<file path="config.mk">
export PLATFORM = ihp-sg13g2
export DESIGN_NAME = mem_arbiter
export DESIGN_NICKNAME = d
export VERILOG_FILES = /design/src/rtl/mem_arbiter_pkg.sv /design/src/rtl/mem_arbiter_arb_pick.sv /design/src/rtl/mem_arbiter.sv
export SDC_FILE = /design/constraint.sdc
export NUM_CORES = 1
export LEC_CHECK = 0
export BUFFER_PORTS_ARGS = -buffer_cell sg13g2_buf_2
export CAP_MARGIN = 20
export CORE_MARGIN = 25
export CORE_UTILIZATION = 45
export DETAILED_ROUTE_END_ITERATION = 6
export GPL_ROUTABILITY_DRIVEN = 0
export PLACE_DENSITY = 0.78
export SLEW_MARGIN = 20
export SYNTH_ARGS = -nofsm -noshare
export SYNTH_HDL_FRONTEND = slang
export SYNTH_SLANG_ARGS = --single-unit
export TNS_END_PERCENT = 30
</file>
<file path="constraint.sdc">
create_clock -name clk -period 1.1 [get_ports clk]
set_clock_uncertainty 0.15 [all_clocks]
set_input_delay 0 -clock clk [delete_from_list [all_inputs] [get_ports clk]]
set_output_delay 0 -clock clk [all_outputs]
set_load 0.005 [all_outputs]
</file>
<file path="src/rtl/mem_arbiter_pkg.sv">
// Shared definitions for the cache/memory arbiter: FSM states, owner codes, default widths.
package mem_arbiter_pkg;

  localparam int ADDR_W_DEF = 28;
  localparam int DATA_W_DEF = 128;
  localparam int MASK_W_DEF = 16;

  localparam logic OWNER_I = 1'b0;
  localparam logic OWNER_D = 1'b1;

  typedef enum logic [1:0] {
    ST_IDLE    = 2'd0,
    ST_ISSUE   = 2'd1,
    ST_WAIT_RD = 2'd2,
    ST_RESP    = 2'd3
  } arb_state_e;

endpackage

</file>
<file path="src/rtl/mem_arbiter_arb_pick.sv">
// Combinational requester selector. Fixed dcache priority by default; round-robin
// between the two caches when ARB_ROUND_ROBIN_EN is defined. Grant is one-hot {d, i}.
module arb_pick
  import mem_arbiter_pkg::*;
(
  input  logic       i_i_valid,
  input  logic       i_d_valid,
  input  logic       i_last_owner,
  output logic [1:0] o_grant
);

  always_comb begin
    o_grant = 2'b00;
`ifdef ARB_ROUND_ROBIN_EN
    if (i_i_valid && i_d_valid) o_grant = (i_last_owner == OWNER_I) ? 2'b10 : 2'b01;
`else
    if (i_i_valid && i_d_valid) o_grant = 2'b10;
`endif
    else if (i_d_valid)         o_grant = 2'b10;
    else if (i_i_valid)         o_grant = 2'b01;
  end

`ifndef ARB_ROUND_ROBIN_EN
  logic w_unused_last;
  assign w_unused_last = i_last_owner;
`endif

endmodule

</file>
<file path="src/rtl/mem_arbiter.sv">
// Shares one main-memory port between icache and dcache, one transaction outstanding.
// Optional round-robin arbitration is enabled with ARB_ROUND_ROBIN_EN.
module mem_arbiter
  import mem_arbiter_pkg::*;
#(
  parameter int ADDR_W = ADDR_W_DEF,
  parameter int DATA_W = DATA_W_DEF,
  parameter int MASK_W = MASK_W_DEF
) (
  input  logic              clk,
  input  logic              reset_n,
  input  logic              i_req_valid,
  output logic              i_req_ready,
  input  logic [ADDR_W-1:0] i_req_addr,
  output logic              i_resp_valid,
  output logic [DATA_W-1:0] i_resp_data,
  input  logic              d_req_valid,
  output logic              d_req_ready,
  input  logic              d_req_rnw,
  input  logic [ADDR_W-1:0] d_req_addr,
  input  logic [DATA_W-1:0] d_req_wdata,
  input  logic [MASK_W-1:0] d_req_wmask,
  output logic              d_resp_valid,
  output logic [DATA_W-1:0] d_resp_data,
  output logic              mem_req_valid,
  input  logic              mem_req_ready,
  output logic              mem_req_rnw,
  output logic [ADDR_W-1:0] mem_req_addr,
  output logic [DATA_W-1:0] mem_req_wdata,
  output logic [MASK_W-1:0] mem_req_wmask,
  input  logic              mem_resp_valid,
  input  logic [DATA_W-1:0] mem_resp_data,
  output logic              busy,
  output logic              err_spurious,
  output logic [1:0]        o_dbg_state
);

  // Handshake: a request transfers on a cycle where *_valid and *_ready are both 1;
  // ready is only offered in IDLE, and valid/payload must stay stable until then.
  arb_state_e        r_state, w_state_nxt;
  logic              r_owner;
  logic              r_rnw;
  logic [ADDR_W-1:0] r_addr;
  logic [DATA_W-1:0] r_wdata;
  logic [MASK_W-1:0] r_wmask;
  logic [DATA_W-1:0] r_i_resp_data;
  logic [DATA_W-1:0] r_d_resp_data;
  logic              r_err;
  logic [1:0]        w_grant;
  logic              w_grant_en;
  logic              w_last_owner;

  arb_pick u_pick (
    .i_i_valid    (i_req_valid),
    .i_d_valid    (d_req_valid),
    .i_last_owner (w_last_owner),
    .o_grant      (w_grant)
  );

  assign w_grant_en = (r_state == ST_IDLE) && (|w_grant);

`ifdef ARB_ROUND_ROBIN_EN
  logic r_last_owner;
  always_ff @(posedge clk or negedge reset_n) begin
    if (!reset_n)        r_last_owner <= OWNER_I;
    else if (w_grant_en) r_last_owner <= w_grant[1] ? OWNER_D : OWNER_I;
  end
  assign w_last_owner = r_last_owner;
`else
  assign w_last_owner = OWNER_I;
`endif

  always_ff @(posedge clk or negedge reset_n) begin
    if (!reset_n) r_state <= ST_IDLE;
    else          r_state <= w_state_nxt;
  end

  always_comb begin
    w_state_nxt = r_state;
    case (r_state)
      ST_IDLE:    if (|w_grant) w_state_nxt = ST_ISSUE;
      ST_ISSUE:   if (mem_req_ready) w_state_nxt = r_rnw ? ST_WAIT_RD : ST_RESP;
      ST_WAIT_RD: if (mem_resp_valid) w_state_nxt = ST_RESP;
      ST_RESP:    w_state_nxt = ST_IDLE;
      default:    w_state_nxt = ST_IDLE;
    endcase
  end

  // Payload latch; icache requests are always reads with no write data.
  always_ff @(posedge clk or negedge reset_n) begin
    if (!reset_n) begin
      r_owner <= OWNER_I;
      r_rnw   <= 1'b0;
      r_addr  <= '0;
      r_wdata <= '0;
      r_wmask <= '0;
    end else if (w_grant_en) begin
      r_owner <= w_grant[1] ? OWNER_D : OWNER_I;
      r_rnw   <= w_grant[1] ? d_req_rnw : 1'b1;
      r_addr  <= w_grant[1] ? d_req_addr : i_req_addr;
      r_wdata <= w_grant[1] ? d_req_wdata : '0;
      r_wmask <= w_grant[1] ? d_req_wmask : '0;
    end
  end

  always_ff @(posedge clk or negedge reset_n) begin
    if (!reset_n) begin
      r_i_resp_data <= '0;
      r_d_resp_data <= '0;
      r_err         <= 1'b0;
    end else begin
      if (r_state == ST_WAIT_RD && mem_resp_valid) begin
        if (r_owner == OWNER_D) r_d_resp_data <= mem_resp_data;
        else                    r_i_resp_data <= mem_resp_data;
      end
      if (r_state == ST_ISSUE && mem_req_ready && !r_rnw) r_d_resp_data <= '0;
      if (r_state != ST_WAIT_RD && mem_resp_valid) r_err <= 1'b1;
    end
  end

  // Readies are gated by reset so every output reads 0 while reset is held.
  assign i_req_ready   = reset_n && w_grant_en && w_grant[0];
  assign d_req_ready   = reset_n && w_grant_en && w_grant[1];
  assign i_resp_valid  = (r_state == ST_RESP) && (r_owner == OWNER_I);
  assign d_resp_valid  = (r_state == ST_RESP) && (r_owner == OWNER_D);
  assign i_resp_data   = r_i_resp_data;
  assign d_resp_data   = r_d_resp_data;
  assign mem_req_valid = (r_state == ST_ISSUE);
  assign mem_req_rnw   = r_rnw;
  assign mem_req_addr  = r_addr;
  assign mem_req_wdata = r_wdata;
  assign mem_req_wmask = r_wmask;
  assign busy          = (r_state != ST_IDLE);
  assign err_spurious  = r_err;
  assign o_dbg_state   = r_state;

endmodule

</file>
Yosys cells after proc, flatten, opt, wreduce, memory -nomap -nowiden
Cells that the tools add are included.
{ "totals": {"register_bits": 433, "in_bits": 335, "out_inout_bits": 438} }
{ "classes": {"eq_ne": 7, "n_mux": 16, "bitwise_logic": 1, "n_reduce_logical": 20} }
{ "op_table": {"columns": ["operator", "count"], "rows": [
  ["128-bit two-way mux", 4],
  ["28-bit two-way mux", 1],
  ["16-bit two-way mux", 1],
  ["1-bit logical AND", 11],
  ["2-bit two-way mux", 5],
  ["2-bit one-hot mux with 4 select lines", 1],
  ["2-bit nonzero test", 3],
  ["2-bit equality test, second input constant", 2],
  ["1-bit two-way mux", 4],
  ["2-bit by 1-bit != test with 1-bit output, second input constant", 2],
  ["2-bit != test, second input constant", 2],
  ["2-bit AND reduction", 2],
  ["3-bit AND reduction", 1],
  ["2-bit by 1-bit equality test with 1-bit output, second input constant", 1],
  ["2-bit zero test", 1],
  ["2-bit OR reduction", 1],
  ["1-bit zero test", 1],
  ["1-bit inverter", 1]
]} }

Longest topological paths before layout
Gate-level depths: netlist of the first run.
{ "logic_depth": {"word_depth": 7, "mapped_depth": 8} }

Hierarchy
A second synthesis of the first run with hierarchy kept.
{ "hier_totals": {"hier_cells": 1454, "area_unflattened_um2": 33198.0} }
{ "modules_own_cells": {"columns": ["module", "n_inst", "cells_each", "area_per_inst_um2", "seq_area_each_um2"], "rows": [
  ["mem_arbiter", 1, 1452, 33178.0, 21212.2],
  ["arb_pick", 1, 2, 20.0, 0.0]
]} }

Worst setup path after synthesis of the first run
No wires, ideal clock.
{ "synth_timing": {"kind": "register to register", "start": "register r_state[1] (netlist: o_dbg_state[1])", "end": "register r_i_resp_data[100] (netlist: i_resp_data[100])", "setup_ns": 0.122, "arrival_time_ns": 0.957, "required_time_ns": 0.828, "path_slack_ns": -0.128, "path_stages_with_launch": 9, "path_cell_list": "dfrbpq_1 buf_8 nor2b_2 buf_8 and2_2 buf_8 buf_16 buf_16 mux2_1"} }
{ "synth_between": {"elab_chain_len": 3} }
{ "synth_rtl": {"columns": ["element", "line", "source"], "rows": [
  ["from (decl)", "mem_arbiter.sv:40", "arb_state_e r_state, w_state_nxt;"],
  ["from (signal assigned)", "mem_arbiter.sv:75", "else r_state <= w_state_nxt;"],
  ["2-bit equality test", "mem_arbiter.sv:112", "if (r_state == ST_WAIT_RD && mem_resp_valid) begin"],
  ["1-bit logical AND", "mem_arbiter.sv:112", null],
  ["2-bit AND reduction (no source line)", null, null],
  ["to (signal assigned)", "mem_arbiter.sv:114", "else r_i_resp_data <= mem_resp_data;"],
  ["to (decl)", "mem_arbiter.sv:46", "logic [DATA_W-1:0] r_i_resp_data;"]
]} }
No other way between the ends.
A chain may end at the register's enable or synchronous reset.

Final worst setup path of the first run
{ "layout_timing": {"start": "register r_state[1] (netlist: o_dbg_state[1])", "end": "register r_wdata[31] (netlist: mem_req_wdata[31])"} }
{ "layout_between": {"elab_chain_len": 2} }
{ "layout_rtl": {"columns": ["element", "line", "source"], "rows": [
  ["2-bit zero test", "mem_arbiter.sv:60", "assign w_grant_en = (r_state == ST_IDLE) && (|w_grant);"],
  ["1-bit logical AND", "mem_arbiter.sv:60", null],
  ["to (signal assigned)", "mem_arbiter.sv:101", "r_wdata <= w_grant[1] ? d_req_wdata : '0;"],
  ["to (decl)", "mem_arbiter.sv:44", "logic [DATA_W-1:0] r_wdata;"]
]} }
No other way between the ends.

==> results of run 1 <==
power breakdown:
part | internal (mW) | switching (mW)
Combinational | 13.2 | 10.7
Sequential | 30.3 | 3.28
Clock | 8.09 | 5.04
worst max-delay path, cell delays in order, from the launching register on:
cell,delay (ns)
dfrbpq_2,0.18
buf_2,0.08
nor2_2,0.09
buf_8,0.13
buf_8,0.09
buf_16,0.08
buf_16,0.08
nand3_1,0.19
o21ai_1,0.18
kinds of logic (layout without fill, tap and decap cells):
group / Yosys count / in the layout / share of synthesized area, %
AOI/OAI and AO/OA: 277 / 277 / 8.918
DFF: 433 / 433 / 63.23
buffers and inverters: 265 / 1689 / 8.524
and+or+nand+nor: 295 / 295 / 9.378
muxes: 184 / 184 / 9.951
worst min path at each step:
| stage | start | to | slack, ns | cells past startpoint |
|---|---|---|---|---|
| 6_report | mem_resp_data[10] | i_resp_data[10]$_DFFE_PN0P_ | 0.06 | 3 |
| 5_1_grt | mem_resp_data[10] | i_resp_data[10]$_DFFE_PN0P_ | 0.009 | 3 |
| 4_1_cts | d_req_wdata[54] | mem_req_wdata[54]$_DFFE_PN0P_ | 0.001 | 4 |
| 3_5_place_dp | d_req_wdata[63] | mem_req_wdata[63]$_DFFE_PN0P_ | 0.02 | 3 |
| 3_3_place_gp | d_req_wdata[78] | mem_req_wdata[78]$_DFFE_PN0P_ | 0.02 | 3 |
| 2_1_floorplan | i_req_valid | i_req_ready | -0.09 | 2 |
sequential cells by signal (all words and copies together) (netlist names):
name	cells
d_resp_data	128
err_spurious	1
i_resp_data	128
mem_req_addr	28
mem_req_rnw	1
mem_req_wdata	128
mem_req_wmask	16
o_dbg_state	2
r_owner	1
area by class of cell:
class | instances | area [µm²]
Clock buffer | 66 | 2798
Clock inverter | 1 | 5.443
Fill cell | 2366 | 19070
Inverter | 147 | 812.9
Multi-Input combinational cell | 756 | 9488
Sequential cell | 433 | 21210
Timing Repair Buffer | 1475 | 19650
cell usage in the layout (no fill, tap or decap), drive strengths merged:
| master | synthesis | final |
|---|---|---|
| nor3 | 2 | 2 |
| inv | 147 | 148 |
| dfrbpq | 433 | 433 |
| mux2 | 184 | 184 |
| and2 | 4 | 4 |
| nand3 | 145 | 145 |
| dlygate4sd2 | 0 | 2 |
| o21ai | 144 | 144 |
| and3 | 129 | 129 |
| dlygate4sd3 | 0 | 344 |
| nor2b | 6 | 6 |
| a22oi | 2 | 2 |
| nand2 | 2 | 2 |
| nor2 | 4 | 4 |
| nand2b | 3 | 3 |
| buf | 118 | 1195 |
| a21o | 131 | 131 |
metal layers:
layer | vias up | share of wire (%) | routed length [µm]
Metal1 | 8226 | - | -
Metal2 | 10250 | 47 | 69560
Metal3 | 2008 | 39 | 58620
Metal4 | 87 | 13 | 19730
Metal5 | - | 0.47 | 703
repair_timing:
item                                   CTS  global route
setup endpoints to repair              428           452
endpoints found under the hold margin  444             0
gates cloned                             0             0
hold buffers                           346             0
pin swaps                               66            32
resized for setup                      152            72
setup buffers                           28            14
per-stage QoR:
step                util [%]  power, mW
global route           73.89      72.12
floorplan                  -      39.51
CTS                    72.82      65.65
global placement       58.53      49.24
detailed placement     58.58      49.87
finish                 73.89      70.63
==> impl_metrics.env, run 1 <==
export IMPL_status="finished, violations left"
export IMPL_violations="negative setup slack"
export IMPL_rows=71
export IMPL_vias_per_cell=7.147
export IMPL_root_buffer="buf_8"
export IMPL_netlist_area_um2=33550
export IMPL_fin_ws_ns=-0.3331
export IMPL_grt_max_degree=9
export IMPL_synth_most_common_cell="dfrbpq_1"
export IMPL_initial_core_util_pct=45.93
export IMPL_critPathMaxFanout=7
export IMPL_r2r_start="o_dbg_state[1]$_DFFE_PN0P_"
export IMPL_busiest_layer="Metal2"
export IMPL_fin_cells=2878
export IMPL_globalRoute_totalOverflow=0
export IMPL_r2r_setup_slack_ns=-0.33
export IMPL_fin_crit_ns=1.433
export IMPL_p_leak_nw=1922
export IMPL_yosysSeqAreaShare_pct=63.23
export IMPL_vias=20570
export IMPL_tightestPinTransition_ns=0.2945
export IMPL_fin_setup_tns_ns=-71.72
export IMPL_power_density_nw_per_um2=1309
export IMPL_clockBufferDepth=3
export IMPL_grt_pass1_vias=19420
export IMPL_dieArea_um2=104400
export IMPL_period_share_pct=130.3
export IMPL_slew_headroom_pct=88.26
export IMPL_fin_area_um2=53970
export IMPL_dpl_cell_count=2428
export IMPL_finalNetCount=3212
export IMPL_r2r_cells=8
export IMPL_drc=0
export IMPL_synthDistinctLibCells=21
export IMPL_criticalPathCategory="reg -> reg"
export IMPL_drtIter0Drc=2534
export IMPL_coreArea_um2=73040
export IMPL_port_buffers=772
export IMPL_hold_worst_slack_ns=0.05578
export IMPL_hold_path_class="in -> reg"
export IMPL_worstPathArrival_ns=1.46
export IMPL_syn_avg_cell_area_um2=23.07
export IMPL_ys_ff_latch=433
export IMPL_synth_top_cell_area_share_pct=63.23
export IMPL_insertion_delay_ns=0.35
export IMPL_worstPathRequired_ns=1.13
export IMPL_synth_warnings=1
export IMPL_end_kind="flip-flop"
export IMPL_dieHeight_um=323.0
export IMPL_max_vdd_ir_drop_mv=23.93
export IMPL_grt_antenna_before_repair=0
export IMPL_wl_um=148600
export IMPL_hpwl_um=83840
export IMPL_rsz0062_at_grt="true"
export IMPL_dieWidth_um=323.0
export IMPL_grt_usage_pct=16.72
export IMPL_synth_ff_type="dfrbpq_1"
export IMPL_reg2reg_to="mem_req_wdata[31]$_DFFE_PN0P_"
export IMPL_finalSetupViolations=434
export IMPL_cts_tree="done"
export IMPL_clkTransAtPathRegs_ns=0.03
export IMPL_grt_pass1_wl_um=189300
export IMPL_wl_per_cell_um=51.64
export IMPL_synth_area_leaders="dfrbpq_1 (63%), mux2_1 (10%), a21o_1 (5.0%)"
export IMPL_start_kind="flip-flop"
export IMPL_ioPinCount=773
export IMPL_area_growth_pct=60.87
export IMPL_antenna_left=0
export IMPL_drive_gt1_share_pct=37.84
export IMPL_clock_fmax_mhz=697.8
export IMPL_slew_violations=0
export IMPL_syn_inst=1454
export IMPL_cts_inserted_buffers=64
export IMPL_h_tree_depth=3
export IMPL_synth_largest_area_cell="dfrbpq_1"
export IMPL_num_antenna_cells=0
export IMPL_synthTopCellsByCount="dfrbpq_1 (433), mux2_1 (184), inv_1 (147)"
export IMPL_use_metal2_pct=41.67
export IMPL_use_metal4_pct=3.372
export IMPL_cts_num_sinks=433
export IMPL_place_ws_ns=-0.3483
export IMPL_drt_first_pass_iters=5
export IMPL_post_dp_cell_area_um2=42790
export IMPL_critPathLaunch="o_dbg_state[1]$_DFFE_PN0P_"
export IMPL_synthesis_nets=1789
export IMPL_critical_path_endpoint="mem_req_wdata[31]$_DFFE_PN0P_"
export IMPL_nWellTaps=0
export IMPL_hold_viol=0
export IMPL_drv_cap=0
export IMPL_grt_util_metal3_pct=23.81
export IMPL_drv_fanout=0
Power figures use the tool's default switching activity.
==> inputs of run 2 (changes only) <==
--- a/config.mk
+++ b/config.mk
@@ -12,6 +12,7 @@
 export DETAILED_ROUTE_END_ITERATION = 6
 export GPL_ROUTABILITY_DRIVEN = 0
 export PLACE_DENSITY = 0.78
+export RECOVER_POWER = 100
 export SLEW_MARGIN = 20
 export SYNTH_ARGS = -nofsm -noshare
 export SYNTH_HDL_FRONTEND = slang
==> impl_metrics.env, run 2 (synthesized netlist as in run 1, its figures left out) <==
export IMPL_status="finished, violations left"
export IMPL_violations="negative setup slack"
export IMPL_wl_um=148300
export IMPL_dpl_cell_count=2428
export IMPL_criticalPathCategory="reg -> reg"
export IMPL_critical_path_endpoint="mem_req_wdata[31]$_DFFE_PN0P_"
export IMPL_layout_common_cells="buf_1 (569), dfrbpq_1 (432), buf_2 (386)"
export IMPL_fin_cells=2878
export IMPL_path_cells="buf_2, nor2_2, buf_8, buf_8, buf_16, buf_16, nand3_1, o21ai_1"
export IMPL_clockBufferDepth=3
export IMPL_r2r_start="o_dbg_state[1]$_DFFE_PN0P_"
export IMPL_slew_headroom_pct=88.19
export IMPL_dieWidth_um=323.0
export IMPL_clkTransAtPathRegs_ns=0.03
export IMPL_vias_per_cell=7.157
export IMPL_holdPathStages=3
export IMPL_fin_crit_ns=1.414
export IMPL_period_share_pct=128.6
export IMPL_nWellTaps=0
export IMPL_r2r_setup_slack_ns=-0.31
export IMPL_end_kind="flip-flop"
export IMPL_drv_cap=0
export IMPL_fin_ws_ns=-0.3141
export IMPL_num_antenna_cells=0
export IMPL_hold_worst_slack_ns=0.05238
export IMPL_max_stage_delay_ns=0.18
export IMPL_coreArea_um2=73040
export IMPL_fin_setup_tns_ns=-90.23
export IMPL_final_common_cell="buf_1"
export IMPL_power_density_nw_per_um2=1309
export IMPL_wl_metal2_um=69420
export IMPL_critPathMaxFanout=7
export IMPL_vias=20600
export IMPL_finalNetCount=3212
export IMPL_antenna_left=0
export IMPL_drt_first_pass_iters=5
export IMPL_reg2reg_to="mem_req_wdata[31]$_DFFE_PN0P_"
export IMPL_finalSetupViolations=609
export IMPL_tightestPinTransition_ns=0.2962
export IMPL_area_growth_pct=57.61
export IMPL_clock_fmax_mhz=707.2
export IMPL_initial_core_util_pct=45.93
export IMPL_port_buffers=772
export IMPL_root_buffer="buf_8"
export IMPL_cts_inserted_buffers=64
export IMPL_crit_path_top_delay_cell="dfrbpq_2"
export IMPL_rows=71
export IMPL_drtIter0Drc=2518
export IMPL_h_tree_depth=3
export IMPL_p_total_mw=69.24
export IMPL_insertion_delay_ns=0.35
export IMPL_r2r_cells=8
export IMPL_metal3WireLength_um=58510
export IMPL_dieArea_um2=104400
export IMPL_hold_path_class="in -> reg"
export IMPL_grt_usage_pct=16.72
export IMPL_route_metal4_wl_um=19540
export IMPL_dieHeight_um=323.0
export IMPL_drc=0
export IMPL_ioPinCount=773
export IMPL_wl_per_cell_um=51.51
export IMPL_grt_antenna_before_repair=0
export IMPL_drv_fanout=0
export IMPL_critPathLaunch="o_dbg_state[1]$_DFFE_PN0P_"
export IMPL_grt_pass1_wl_um=189300
export IMPL_drive_gt1_share_pct=22.06
export IMPL_p_leak_nw=1905
export IMPL_place_ws_ns=-0.3483
export IMPL_grt_pass1_vias=19420
export IMPL_hpwl_um=83840
export IMPL_rsz0062_at_grt="true"
export IMPL_grt_max_degree=9
export IMPL_hold_viol=0
export IMPL_slew_violations=0
export IMPL_cts_num_sinks=433
export IMPL_max_vdd_ir_drop_mv=23.72
export IMPL_globalRoute_totalOverflow=0
export IMPL_cts_tree="done"
export IMPL_worstPathRequired_ns=1.13
export IMPL_start_kind="flip-flop"
export IMPL_worstPathArrival_ns=1.44
-- run 2: changes by cell type in the layout (fill, tap and decap cells not counted) --
cell   delta
buf_8    -17
buf_2   -433
buf_1   +454
buf_4     -4
-- run 2: worst min path at each step --
stage | start | to | slack, ns
final | mem_resp_data[10] | i_resp_data[10]$_DFFE_PN0P_ | 0.05
after global routing | mem_resp_data[10] | i_resp_data[10]$_DFFE_PN0P_ | 0.009
after CTS | d_req_wdata[54] | mem_req_wdata[54]$_DFFE_PN0P_ | 0.001
after detailed placement | d_req_wdata[63] | mem_req_wdata[63]$_DFFE_PN0P_ | 0.02
after global placement | d_req_wdata[78] | mem_req_wdata[78]$_DFFE_PN0P_ | 0.02
after floorplan | i_req_valid | i_req_ready | -0.09
-- run 2: layout make-up --
class / instances / area [µm²]
clock buffer: 66 / 2798
timing repair buffer: 1475 / 18560
fill: 2713 / 20170
clock inverter: 1 / 5.443
multi-input combinational: 756 / 9488
sequential: 433 / 21210
inverter: 147 / 812.9
-- run 2: power breakdown --
part	total (mW)	switching (mW)	internal [mW]
sequential	33.5	3.19	30.3
combinational	22.6	10.7	11.9
clock	13.1	5.04	8.09
total	69.2	19.0	50.3
-- run 2: per-stage QoR --
stage	area, µm²	utilization [%]
finish	52880	72.39
floorplan	33550	-
global route	52880	72.39
global placement	42750	58.53
detailed placement	42790	58.58
CTS	53190	72.82
-- run 2: timing repair --
action / 4_1_cts / 5_1_grt
endpoints found under the hold margin: 444 / 0
resized for setup: 152 / 72
pin swaps: 66 / 32
hold buffers: 346 / 0
setup endpoints to repair: 428 / 452
setup buffers: 28 / 14
cloned: 0 / 0
-- run 2: critical path, delay by kind of cell, from the launching register on --
family          cells  cell delay (ns)
flops               1             0.18
compound gates      1             0.18
buf+inv             5             0.46
simple gates        2             0.27
-- run 2: per-layer routing --
layer   part of all wire, %  GRT usage (%)
Metal5                 0.52         0.1752
Metal4                   13          3.372
Metal3                   39          23.81
Metal2                   47          41.67
==> inputs of run 3 (changes only) <==
==> constraint.sdc (replaced) <==
create_clock -name clk -period 1.1 [get_ports clk]
set_clock_uncertainty 0.15 [all_clocks]
set_input_delay 0.11 -clock clk [delete_from_list [all_inputs] [get_ports clk]]
set_output_delay 0.11 -clock clk [all_outputs]
set_load 0.005 [all_outputs]
==> impl_metrics.env, run 3 (synthesized netlist as in run 1, its figures left out) <==
export IMPL_status="finished, violations left"
export IMPL_violations="negative setup slack"
export IMPL_h_tree_depth=3
export IMPL_final_common_cell="buf_2"
export IMPL_ioPinCount=773
export IMPL_dpl_cell_count=2432
export IMPL_initial_core_util_pct=45.93
export IMPL_clock_fmax_mhz=700.1
export IMPL_fill_cells=2509
export IMPL_route_metal4_wl_um=22220
export IMPL_cts_inserted_buffers=64
export IMPL_fin_crit_ns=1.428
export IMPL_multi_input_area_um2=9486
export IMPL_busiest_layer="Metal2"
export IMPL_layout_area_seq_um2=21220
export IMPL_grt_max_degree=9
export IMPL_dieArea_um2=104400
export IMPL_use_metal4_pct=3.970
export IMPL_wl_metal2_um=68970
export IMPL_coreArea_um2=73040
export IMPL_metal3WireLength_um=59440
export IMPL_finalSetupViolations=633
export IMPL_grt_usage_pct=16.96
export IMPL_wl_per_cell_um=52.47
export IMPL_start_kind="flip-flop"
export IMPL_root_buffer="buf_8"
export IMPL_criticalPathCategory="reg -> reg"
export IMPL_hold_worst_slack_ns=0.04646
export IMPL_fin_ws_ns=-0.3283
export IMPL_use_metal2_pct=41.69
export IMPL_fin_setup_tns_ns=-111.57
export IMPL_nWellTaps=0
export IMPL_p_leak_nw=1892
export IMPL_cts_num_sinks=433
export IMPL_end_kind="flip-flop"
export IMPL_power_density_nw_per_um2=1313
export IMPL_critPathMaxFanout=8
export IMPL_grt_pass1_wl_um=191400
export IMPL_r2r_cells=10
export IMPL_worstPathArrival_ns=1.49
export IMPL_drtIter0Drc=2205
export IMPL_globalRoute_totalOverflow=0
export IMPL_holdPathStages=4
export IMPL_clockBufferDepth=3
export IMPL_dieWidth_um=323.0
export IMPL_period_share_pct=129.8
export IMPL_insertion_delay_ns=0.36
export IMPL_grt_antenna_before_repair=0
export IMPL_finalNetCount=3220
export IMPL_hold_viol=0
export IMPL_port_buffers=772
export IMPL_worstPathRequired_ns=1.17
export IMPL_rows=71
export IMPL_drive_gt1_share_pct=28.97
export IMPL_rsz0062_at_grt="true"
export IMPL_grt_util_metal3_pct=24.21
export IMPL_layout_common_cells="buf_2 (560), dfrbpq_1 (430), buf_1 (388)"
export IMPL_drt_first_pass_iters=7
export IMPL_tightestPinTransition_ns=0.3049
export IMPL_hpwl_um=84260
export IMPL_drv_fanout=0
export IMPL_vias=20890
export IMPL_dieHeight_um=323.0
export IMPL_antenna_left=0
export IMPL_drc=0
export IMPL_area_growth_pct=61.25
export IMPL_slew_headroom_pct=87.84
export IMPL_vias_per_cell=7.240
export IMPL_cts_tree="done"
export IMPL_hold_path_class="in -> reg"
export IMPL_num_antenna_cells=0
export IMPL_max_vdd_ir_drop_mv=30.78
export IMPL_fin_cells=2886
export IMPL_drv_cap=0
export IMPL_slew_violations=0
export IMPL_grt_pass1_vias=19610
export IMPL_clkTransAtPathRegs_ns=0.03
export IMPL_wl_um=151400
-- run 3: cell count changes in the layout (fill, tap and decap cells not counted) --
cell,previous run,this run
buf_8,112,110
nand2b_2,1,0
buf_4,12,13
mux2_1,184,182
buf_2,386,560
dlygate4sd2_1,2,1
buf_1,569,388
mux2_2,0,2
nand2b_1,2,3
dlygate4sd3_1,344,336
dfrbpq_2,1,3
buf_16,116,141
dfrbpq_1,432,430
-- run 3: final cells by class --
type                       count  area share [%]
multi-input combinational    756           17.53
inverter                     147           1.503
sequential                   433           39.22
clock inverter                 1         0.01006
clock buffer                  66           5.172
timing repair buffer        1483           36.56
-- run 3: worst max-delay path: stages, from the launching register on --
cell      delay [ns]
dfrbpq_2        0.19
buf_8           0.07
nor2_2          0.08
buf_1           0.09
buf_2           0.08
nor2b_2         0.15
buf_2           0.13
buf_16          0.10
buf_16          0.08
buf_16          0.07
o21ai_1         0.09
-- run 3: metal layers --
layer   up-vias  part of all wire [%]
Metal3     2189                    39
Metal1     8226                     -
Metal2    10370                    46
Metal4      113                    15
Metal5        -                  0.52
-- run 3: metrics by stage --
step                power (mW)  util [%]  worst slack [ns]  area (µm²)
floorplan                39.51         -           -0.1108       33550
global placement         49.73     59.08           -0.1331       43160
detailed placement       50.38     59.18           -0.3210       43230
CTS                      66.39     73.33           -0.3326       53560
global route             72.65     74.06           -0.4298       54100
finish                   71.04     74.06           -0.3283       54100
-- run 3: final timing paths --
kind | start | slack (ns) | to
worst max-delay path | o_dbg_state[1]$_DFFE_PN0P_ | -0.33 | mem_req_wdata[118]$_DFFE_PN0P_
worst min-delay path | d_req_valid | 0.05 | mem_req_rnw$_DFFE_PN0P_
worst max register to register | o_dbg_state[1]$_DFFE_PN0P_ | -0.33 | mem_req_wdata[118]$_DFFE_PN0P_
worst min register to register | mem_req_wdata[60]$_DFFE_PN0P_ | 0.15 | mem_req_wdata[60]$_DFFE_PN0P_
max in group asynchronous | reset_n | -0.27 | i_resp_data[114]$_DFFE_PN0P_
min in group asynchronous | reset_n | 0.07 | mem_req_addr[20]$_DFFE_PN0P_
-- run 3: report_power, final --
part | internal, mW | switching (mW)
clock network | 8.09 | 5.13
logic | 13.2 | 11.0
registers | 30.3 | 3.29
-- run 3: repair_timing --
item                                    in CTS  in global routing
endpoints found under the setup margin     424                570
resized for setup                          158                 88
pin swaps                                   61                 53
setup buffers                               92                 28
hold endpoints to repair                   449                  0
hold buffers                               337                  0
